## src/rtl/mem_bus_pkg.sv

```systemverilog
// Shared types and constants for the CPU memory-bus bridge (mem_bus_ctrl).
package mem_bus_pkg;

  typedef enum logic [1:0] {IDLE, ACCESS, WAIT, DATA} state_e;

  localparam int BASE_W = 16;
  localparam int LEN_W  = 16;
  localparam int WS_W   = 4;

  localparam logic [15:0] VACANT_WORD = 16'h3FFF;
  localparam logic [15:0] VACANT_BYTE = 16'h00FF;

  // Zero-extended byte lane for byte reads, full word otherwise.
  function automatic logic [15:0] read_lane(input logic [15:0] d, input logic bw, input logic hi);
    return !bw ? d : (hi ? {8'h00, d[15:8]} : {8'h00, d[7:0]});
  endfunction

  // Byte write enables {hi,lo} for one region.
  function automatic logic [1:0] write_lanes(input logic bw, input logic hi);
    return !bw ? 2'b11 : (hi ? 2'b10 : 2'b01);
  endfunction

endpackage

```

## src/rtl/mem_bus_decode.sv

```systemverilog
// Combinational region decoder: byte address -> hit, region index, wait states, read-only, word offset.
module mem_bus_decode
  import mem_bus_pkg::*;
#(
  parameter int                       NREG     = 4,
  parameter int                       AW       = 15,
  parameter int                       IDXW     = 2,
  parameter logic [BASE_W*NREG-1:0]   REG_BASE = '0,
  parameter logic [LEN_W*NREG-1:0]    REG_LEN  = '0,
  parameter logic [WS_W*NREG-1:0]     REG_WS   = '0,
  parameter logic [NREG-1:0]          REG_RO   = '0
) (
  input  logic [15:0]     addr,
  output logic            hit,
  output logic [IDXW-1:0] idx,
  output logic [WS_W-1:0] ws,
  output logic            ro,
  output logic [AW-1:0]   word_off
);

  logic [16:0] base;
  logic [16:0] lim;
  logic [15:0] diff;

  // NOTE: every output and temporary gets a default before the loop so no latch is inferred.
  always_comb begin
    hit      = 1'b0;
    idx      = '0;
    ws       = '0;
    ro       = 1'b0;
    word_off = '0;
    base     = '0;
    lim      = '0;
    diff     = '0;
    // Descending scan so the lowest matching index is the one left standing; 17-bit end allows 0x10000.
    for (int i = NREG - 1; i >= 0; i--) begin
      base = {1'b0, REG_BASE[BASE_W*i +: BASE_W]};
      lim  = base + {1'b0, REG_LEN[LEN_W*i +: LEN_W]};
      if (({1'b0, addr} >= base) && ({1'b0, addr} < lim)) begin
        hit      = 1'b1;
        idx      = IDXW'(i);
        ws       = REG_WS[WS_W*i +: WS_W];
        ro       = REG_RO[i];
        diff     = addr - REG_BASE[BASE_W*i +: BASE_W];
        word_off = AW'(diff >> 1);
      end
    end
  end

endmodule

```

## src/rtl/mem_bus_ctrl.sv

```systemverilog
// Registered CPU bus (MAB/MDB) to NREG block-memory bridge with wait states and violation flags.
// Optional MEMBUS_VIOL_CAPTURE_EN adds VIOL_CLR/VIOL_VALID/VIOL_ADDR first-violation capture.
module mem_bus_ctrl
  import mem_bus_pkg::*;
#(
  parameter int                     NREG     = 4,
  parameter int                     AW       = 15,
  parameter logic [BASE_W*NREG-1:0] REG_BASE = {16'hFF80, 16'h4400, 16'h1C00, 16'h1000},
  parameter logic [LEN_W*NREG-1:0]  REG_LEN  = {16'h0080, 16'hBB80, 16'h0800, 16'h0800},
  parameter logic [WS_W*NREG-1:0]   REG_WS   = {4'd1, 4'd1, 4'd0, 4'd0},
  parameter logic [NREG-1:0]        REG_RO   = 4'b0001
) (
  input  logic                 MCLK,
  input  logic                 RST,
  input  logic                 MREQ,
  input  logic [15:0]          MAB,
  input  logic [15:0]          MDBwrite,
  input  logic                 MW,
  input  logic                 BW,
  output logic [15:0]          MDBread,
  output logic                 MRDY,
  output logic                 VMAIFG,
  output logic                 ACCVIFG,
  output logic [NREG-1:0]      mem_en,
  output logic [2*NREG-1:0]    mem_we,
  output logic [AW-1:0]        mem_addr,
  output logic [15:0]          mem_din,
  input  logic [16*NREG-1:0]   mem_dout
`ifdef MEMBUS_VIOL_CAPTURE_EN
  ,
  input  logic                 VIOL_CLR,
  output logic                 VIOL_VALID,
  output logic [15:0]          VIOL_ADDR
`endif
);

  localparam int IDXW = (NREG > 1) ? $clog2(NREG) : 1;

  state_e            state_q, state_d;
  logic              dec_hit, dec_ro;
  logic [IDXW-1:0]   dec_idx;
  logic [WS_W-1:0]   dec_ws;
  logic [AW-1:0]     dec_word_off;

  logic              hit_q, hit_d, ro_q, ro_d, mw_q, mw_d, bw_q, bw_d, hi_q, hi_d;
  logic [IDXW-1:0]   idx_q, idx_d;
  logic [WS_W-1:0]   cnt_q, cnt_d;
  logic [15:0]       mdbread_q, mdbread_d, din_q, din_d;
  logic              mrdy_q, mrdy_d, vmaifg_q, vmaifg_d, accvifg_q, accvifg_d;
  logic [NREG-1:0]   en_q, en_d;
  logic [2*NREG-1:0] we_q, we_d;
  logic [AW-1:0]     addr_q, addr_d;

  mem_bus_decode #(
    .NREG(NREG), .AW(AW), .IDXW(IDXW),
    .REG_BASE(REG_BASE), .REG_LEN(REG_LEN), .REG_WS(REG_WS), .REG_RO(REG_RO)
  ) u_decode (
    .addr(MAB), .hit(dec_hit), .idx(dec_idx), .ws(dec_ws), .ro(dec_ro), .word_off(dec_word_off)
  );

  // NOTE: sequential state uses non-blocking assignments so all flops update together at the edge.
  always_ff @(posedge MCLK or negedge RST) begin
    if (!RST) state_q <= IDLE;
    else      state_q <= state_d;
  end

  always_comb begin
    state_d = state_q;
    case (state_q)
      IDLE:         if (MREQ) state_d = ACCESS;
      ACCESS, WAIT: state_d = (cnt_q == '0) ? DATA : WAIT;
      DATA:         state_d = IDLE;
      default:      state_d = IDLE;
    endcase
  end

  always_comb begin
    hit_d = hit_q; ro_d = ro_q; mw_d = mw_q; bw_d = bw_q; hi_d = hi_q; idx_d = idx_q; cnt_d = cnt_q;
    mdbread_d = mdbread_q; mrdy_d = mrdy_q; vmaifg_d = 1'b0; accvifg_d = 1'b0;
    en_d = en_q; we_d = we_q; addr_d = addr_q; din_d = din_q;
    case (state_q)
      IDLE: if (MREQ) begin
        hit_d  = dec_hit; ro_d = dec_ro; mw_d = MW; bw_d = BW; hi_d = MAB[0];
        idx_d  = dec_idx; cnt_d = dec_ws; mrdy_d = 1'b0; addr_d = dec_word_off;
        din_d  = !BW ? MDBwrite : (MAB[0] ? {MDBwrite[7:0], 8'h00} : {8'h00, MDBwrite[7:0]});
        en_d   = '0;
        we_d   = '0;
        // Vacant accesses and writes to read-only regions never touch the memories.
        if (dec_hit && !(MW && dec_ro)) begin
          en_d = NREG'(1) << dec_idx;
          if (MW) we_d = (2*NREG)'(write_lanes(BW, MAB[0])) << {dec_idx, 1'b0};
        end
      end
      ACCESS, WAIT: begin
        we_d = '0;
        if (cnt_q == '0) en_d  = '0;
        else             cnt_d = cnt_q - WS_W'(1);
      end
      DATA: begin
        mrdy_d = 1'b1;
        if (!hit_q) begin
          vmaifg_d = 1'b1;
          if (!mw_q) mdbread_d = bw_q ? VACANT_BYTE : VACANT_WORD;
        end else if (mw_q) begin
          accvifg_d = ro_q;
        end else begin
          mdbread_d = read_lane(mem_dout[16*idx_q +: 16], bw_q, hi_q);
        end
      end
      default: ;
    endcase
  end

  always_ff @(posedge MCLK or negedge RST) begin
    if (!RST) begin
      hit_q <= 1'b0; ro_q <= 1'b0; mw_q <= 1'b0; bw_q <= 1'b0; hi_q <= 1'b0;
      idx_q <= '0; cnt_q <= '0; mdbread_q <= '0; mrdy_q <= 1'b1;
      vmaifg_q <= 1'b0; accvifg_q <= 1'b0;
      en_q <= '0; we_q <= '0; addr_q <= '0; din_q <= '0;
    end else begin
      hit_q <= hit_d; ro_q <= ro_d; mw_q <= mw_d; bw_q <= bw_d; hi_q <= hi_d;
      idx_q <= idx_d; cnt_q <= cnt_d; mdbread_q <= mdbread_d; mrdy_q <= mrdy_d;
      vmaifg_q <= vmaifg_d; accvifg_q <= accvifg_d;
      en_q <= en_d; we_q <= we_d; addr_q <= addr_d; din_q <= din_d;
    end
  end

  assign MDBread  = mdbread_q;
  assign MRDY     = mrdy_q;
  assign VMAIFG   = vmaifg_q;
  assign ACCVIFG  = accvifg_q;
  assign mem_en   = en_q;
  assign mem_we   = we_q;
  assign mem_addr = addr_q;
  assign mem_din  = din_q;

`ifdef MEMBUS_VIOL_CAPTURE_EN
  logic [15:0] mab_q, mab_d, viol_addr_q, viol_addr_d;
  logic        viol_valid_q, viol_valid_d, viol_event;

  assign viol_event = (state_q == DATA) && (!hit_q || (mw_q && ro_q));

  // A coinciding clear and event leaves the new event captured.
  always_comb begin
    mab_d        = mab_q;
    viol_valid_d = viol_valid_q;
    viol_addr_d  = viol_addr_q;
    if (state_q == IDLE && MREQ) mab_d = MAB;
    if (viol_event && (!viol_valid_q || VIOL_CLR)) begin
      viol_valid_d = 1'b1;
      viol_addr_d  = mab_q;
    end else if (VIOL_CLR) begin
      viol_valid_d = 1'b0;
      viol_addr_d  = '0;
    end
  end

  always_ff @(posedge MCLK or negedge RST) begin
    if (!RST) begin
      mab_q <= '0; viol_valid_q <= 1'b0; viol_addr_q <= '0;
    end else begin
      mab_q <= mab_d; viol_valid_q <= viol_valid_d; viol_addr_q <= viol_addr_d;
    end
  end

  assign VIOL_VALID = viol_valid_q;
  assign VIOL_ADDR  = viol_addr_q;
`endif

endmodule

```

## config.mk

```make
export PLATFORM = asap7
export DESIGN_NAME = mem_bus_ctrl
export DESIGN_NICKNAME = d
export VERILOG_FILES = /design/src/rtl/mem_bus_pkg.sv /design/src/rtl/mem_bus_decode.sv /design/src/rtl/mem_bus_ctrl.sv
export SDC_FILE = /design/constraint.sdc
export NUM_CORES = 1
export LEC_CHECK = 0
export CAP_MARGIN = 30
export CORE_MARGIN = 1
export CORE_UTILIZATION = 64
export CORNER = TC
export DETAILED_ROUTE_END_ITERATION = 10
export DONT_BUFFER_PORTS = 1
export HOLD_SLACK_MARGIN = 3.0
export PLACE_DENSITY = 0.9
export SLEW_MARGIN = 10
export SYNTH_ARGS = -nofsm -noshare
export SYNTH_HDL_FRONTEND = slang
export SYNTH_HIERARCHICAL = 1
export SYNTH_MINIMUM_KEEP_SIZE = 0
export SYNTH_SLANG_ARGS = --single-unit
```

## constraint.sdc

```tcl
# times in ps, capacitances in fF
create_clock -name MCLK -period 365 [get_ports MCLK]
set_input_delay 54.75 -clock MCLK [delete_from_list [all_inputs] [get_ports MCLK]]
set_output_delay 54.75 -clock MCLK [all_outputs]
set_load 1 [all_outputs]
```

==> impl_metrics.toml, run 1 <==
[worst_setup_path]
critPathRequiredTime_ps = 414
arrival_ps = 336
end_kind = "register"
startpoint_type = "register"
crit_type = "register to register"
critical_path.max_fanout = 39

[place]
gp_congestion = 0.5803
dp_hpwl_um = 1041
portBuffers = 0
dp.cells = 620

[sta]
tns_ps = 0
drv_slew = 0
hold_viol_final = 0
rsz0062_at_grt = "no"
tightest_slew_ps = 141.0
clock-skew-final_ps = 6.088
relSlewSlack = 0.5595
finalCritPeriodShare = 0.7870
clock.fmax_mhz = 3481
finalCriticalPeriod_ps = 287.3
setup_viol_count_final = 0

[cts]
clock_path_buffers = 2
postCtsSetupRepairBufs = 0
insertion_delay_ps = 65
h-tree-depth = 3
numCtsBuffers = 9
cts_tree = "done"
holdBufCountCts = 14
clockRootBuffer = "BUFx2"
cts_sinks = 75
cts.clk_slew.worst_paths_ps = 36

[yosys]
yosys_register_bits = 75
synth_most_common_cell = "INVx1"
synth_cell_type_count = 43
syn-mean-instance-area_um2 = 0.1328
synth_ff_type = "DFFASRHQNx1"
synth_comb_area_leader = "compound AO/OA/AOI/OAI gates"
synthTopCellsByCount = "INVx1 (97), DFFASRHQNx1 (75), NAND2x1 (52), AO21x1 (38)"
synthTopCellsByArea = "DFFASRHQNx1 (43%), NAND2x1 (6.9%), INVx1 (6.4%), AO21x1 (5.0%), OA21x2 (4.3%)"
syn-cell-area_um2 = 65.89
yosysTopAreaCell = "DFFASRHQNx1"
synthCells = 496
seq_area_frac_synth = 0.4315
synthArstFlopShare = 1.000
synth_xor_area_frac = 0.009958
yosys.area.top_type_share = 0.4315
synthAdderAreaFrac = 0
synth_compound_area_frac = 0.2377
synth-simple-area-share = 0.2076
ys_warn_count = 33

[pwr]
p_int_mw = 0.6647
clkPwrFrac = 0.146
p_comb_frac = 0.467
powerDensity_nw_per_um2 = 15060
p_switching_mw = 0.4328
leakagePower_nw = 46.64
switching_share = 0.3943
ir_drop_uv = 5414
seqPwrFrac = 0.386

[cells_and_area]
nets = 686
fin_cells = 664
nFillCells = 505
diodes = 0
drive_gt1_frac = 0.2678
area_growth_pct = 10.60

[global_routing]
grt_pass1_vias = 4336
grt_max_degree = 76
grt.total_usage = 0.1071
grt_pass1_wl_um = 2073
grt_overflow = 0

[routing]
first_pass_iters = 4
drt_iter0_drc = 121
drc = 0
routedWlPerCell_um = 2.044
drtAntennaViolNets = 0
vias = 4818
avgViaCountPerCell = 7.256
routed_wl_um = 1357

[die]
rows = 37
die_x_um = 12.15
dieArea_um2 = 147.5
io_pins = 163
initial_core_util = 0.6531
fp.coreArea_um2 = 100.9
die_h_um = 12.15

[worst_hold_path]
hp-class = "input port to register"

[run]
cap_viol_max_count = 0

[run_status]
status = "complete, no violations"
==> placed cells by master (no fill, tap or decap), drive strengths merged, types with 6 or more instances in the layout <==
master,synthesis,layout
NAND2,52,52
BUF,32,48
OR2,6,6
OA211,22,22
NOR2,17,17
AO21,42,42
AO221,8,8
AND3,22,22
AOI221,6,6
TIEHI,1,75
OAI22,6,6
OA21,28,28
DFFASRHQN,75,75
AND4,10,10
AND2,31,31
AO33,6,6
INV,99,101
==> sequential cells by signal, summed over array words and instances (netlist names) <==
name,count
mem_din,16
hi_q,1
mw_q,1
MDBread,16
idx_q,2
state_q,2
mem_en,4
bw_q,1
hit_q,1
mem_addr,15
VMAIFG,1
ro_q,1
MRDY,1
ACCVIFG,1
cnt_q,4
mem_we,8
==> final cells by class <==
cell class / instances / area [um2] / area share
clock buffers: 14 / 1.618 / 0.02221
clock inverters: 2 / 0.1458 / 0.002001
inverters: 99 / 4.389 / 0.06022
multi-input cells: 288 / 29.99 / 0.4116
flip-flops and latches: 75 / 28.43 / 0.3902
well taps: 74 / 2.158 / 0.02961
tie cells: 78 / 3.412 / 0.04682
repair buffers: 34 / 2.726 / 0.03741
==> per-layer routing <==
metal	GRT usage	wire [um]
M7	0	0
M6	0	0
M5	0.03613	76
M4	0.04757	194
M3	0.2157	644
M2	0.2288	441
==> power by group through the flow <==
| stage | clock network, mW | registers [mW] | logic (mW) |
|---|---|---|---|
| finish | 0.161 | 0.424 | 0.513 |
| CTS | 0.162 | 0.424 | 0.509 |
| floorplan | 0 | 0.412 | 0.495 |
| global route | 0.169 | 0.429 | 0.538 |
| global placement | 0 | 0.429 | 0.491 |
| detailed placement | 0 | 0.432 | 0.500 |
==> path summary, 6_finish.rpt <==
check	slack [ps]	depth (start not counted)	start	endpoint
min in group asynchronous	17	3	RST	mem_addr[4]
worst min-delay path	8	2	MDBwrite[6]	mem_din[14]
worst max-delay path	78	3	state_q[1]	mem_din[14]
max in group asynchronous	263	3	RST	MRDY
worst min register to register	56	1	MDBread[10]	MDBread[10]
worst max register to register	78	3	state_q[1]	mem_din[14]
==> through the flow <==
stage	setup slack (ps)	hold WS (ps)	util	instance area, um2	power, mW
global route	64.37	4.025	0.7224	72.87	1.136
CTS	79.90	3.650	0.7122	71.85	1.094
finish	77.74	8.026	0.7224	72.87	1.098
detailed placement	84.27	34.72	0.6836	68.96	0.9322
floorplan	77.96	28.08	-	69.21	0.9073
global placement	88.05	35.20	0.6836	68.96	0.9204
==> logic make-up after synthesis <==
family	count (synthesis)
xor+xnor	4
flops	75
buf+inv	131
compound gates	135
simple gates	149
other cells	2
==> worst max-delay path, cell delays in order, from the launching register on <==
cell	delay, ps
DFFASRHQNx1	99
AND3x2	100
BUFx3	44
OA21x2	23
(Power assumes the default switching activity.)
==> run 2, diff against run 1 <==
--- a/config.mk
+++ b/config.mk
@@ -7,12 +7,12 @@
 export LEC_CHECK = 0
 export CAP_MARGIN = 30
 export CORE_MARGIN = 1
-export CORE_UTILIZATION = 64
+export CORE_UTILIZATION = 57
 export CORNER = TC
 export DETAILED_ROUTE_END_ITERATION = 10
 export DONT_BUFFER_PORTS = 1
 export HOLD_SLACK_MARGIN = 3.0
-export PLACE_DENSITY = 0.9
+export PLACE_DENSITY = 0.86
 export SLEW_MARGIN = 10
 export SYNTH_ARGS = -nofsm -noshare
 export SYNTH_HDL_FRONTEND = slang
==> constraint.sdc (replaced) <==
# times in ps, capacitances in fF
create_clock -name MCLK -period 230 [get_ports MCLK]
set_input_delay 34.5 -clock MCLK [delete_from_list [all_inputs] [get_ports MCLK]]
set_output_delay 34.5 -clock MCLK [all_outputs]
set_load 1 [all_outputs]
==> impl_metrics.toml, run 2 (synthesized netlist as in run 1, its figures left out) <==
[cells_and_area]
final_area_um2 = 81.55
mostFrequentLayoutCells = "INVx1 (96), DFFASRHQNx1 (75), TIEHIx1 (75), BUFx2 (69), NAND2x1 (49)"
drive_gt1_frac = 0.3696
nets = 767
multiInputGateArea_um2 = 31.08
fin_cells = 749
diodes = 0
layout_commonest_cell = "INVx1"
area_growth_pct = 23.77
register_area_um2 = 28.43
nFillCells = 534

[routing]
drt_iter0_drc = 240
routed_wl_um = 1625
drc = 0
drtAntennaViolNets = 0
routedWlPerCell_um = 2.170
avgViaCountPerCell = 7.143
vias = 5350
first_pass_iters = 4

[worst_setup_path]
crit_type = "register to register"
critical_path.max_fanout = 7
max_stage_delay_ps = 76
end_kind = "register"
r2r_slack_ps = -8
cpLargestDelayFamily = "compound AO/OA/AOI/OAI gates"
path_cells = "XNOR2x1 > OAI21x1 > OA21x2 > OA222x2"
rr_startpoint = "state_q[0]"
arrival_ps = 284
critPathRequiredTime_ps = 276
cp_num_buf_inv = 0
ff2ff_path_depth = 4
r2r-end = "cnt_q[1]"
cpMaxStageDelayCell = "DFFASRHQNx1"
startpoint_type = "register"

[cts]
numCtsBuffers = 9
clock_path_buffers = 2
cts_sinks = 75
clockRootBuffer = "BUFx4"
cts_tree = "done"
insertion_delay_ps = 63
cts.clk_slew.worst_paths_ps = 23
h-tree-depth = 3

[worst_hold_path]
min_from = "MW"
hold_path_depth = 3
min_to = "mem_we[5]"
hp-class = "input port to register"

[global_routing]
grt_pass1_vias = 5030
grt_max_degree = 48
grt_pass1_wl_um = 2477
grt_overflow = 0
grt.total_usage = 0.1182

[sta]
finalCriticalPeriod_ps = 237.5
drv_slew = 0
tightest_slew_ps = 204.0
tns_ps = -17.21
setup_viol_count_final = 8
layout_setup_ws_ps = -7.534
holdWs_ps = 3.703
rsz0062_at_grt = "yes"
clock.fmax_mhz = 4210
finalCritPeriodShare = 1.033
clock-skew-final_ps = 3.816
hold_viol_final = 0
relSlewSlack = 0.3624

[die]
initial_core_util = 0.5852
die_x_um = 12.75
io_pins = 163
dieArea_um2 = 162.6
rows = 39
fp.coreArea_um2 = 112.6
die_h_um = 12.75

[run_status]
status = "finished, violations left"
violations = "negative setup slack"

[pwr]
ir_drop_uv = 10040
powerDensity_nw_per_um2 = 24270
leakagePower_nw = 58.16

[place]
portBuffers = 0
gp_congestion = 0.5868
dp.cells = 653
dp_hpwl_um = 1108
place_area_um2 = 72.11

[run]
cap_viol_max_count = 0
[run 2: metal layers]
layer / track usage / routed length (um)
M7: 0 / 0
M6: 0 / 0
M5: 0.05443 / 118
M4: 0.03983 / 235
M3: 0.2388 / 797
M2: 0.2502 / 473
[run 2: layout make-up]
class | count | area share
Tie cell | 78 | 0.04184
Tap cell | 78 | 0.02789
Sequential cell | 75 | 0.3487
Multi-Input combinational cell | 289 | 0.3812
Clock buffer | 14 | 0.02181
Clock inverter | 2 | 0.001967
Inverter | 99 | 0.05435
Timing Repair Buffer | 114 | 0.1223
[run 2: tightest hold or removal path, cell delays in order]
cell and delay, ps:
AND4x1 16, AND4x1 16, AO21x1 17
[run 2: where the power goes]
| part | total [mW] | internal, mW | switching, mW |
|---|---|---|---|
| registers | 0.662 | 0.572 | 0.0894 |
| clock network | 0.282 | 0.147 | 0.135 |
| logic | 1.04 | 0.491 | 0.545 |
[run 2: repair_timing]
item,in CTS,in global routing
hold buffers,64,5
hold endpoints to repair,117,4
pin swaps,1,17
setup buffers,7,2
gates cloned,1,1
setup endpoints to repair,41,50
[run 2: how the worst max path moves through the flow]
stage	startpoint	end	slack, ps	depth (start not counted)
2_1_floorplan	MAB[13]	mem_we[1]	-24	8
3_3_place_gp	state_q[0]	MDBread[15]	-3	5
3_5_place_dp	state_q[1]	MDBread[15]	-11	5
4_1_cts	state_q[1]	cnt_q[1]	-4	4
5_1_grt	state_q[0]	cnt_q[1]	-10	4
6_report	state_q[0]	cnt_q[1]	-8	4
[run 2: through the flow]
stage	power, mW	util	worst slack (ps)
finish	1.979	0.7243	-7.534
detailed placement	1.561	0.6405	-10.91
floorplan	1.444	-	-24.29
global placement	1.541	0.6405	-2.598
CTS	1.923	0.7125	-3.883
global route	2.044	0.7243	-9.680
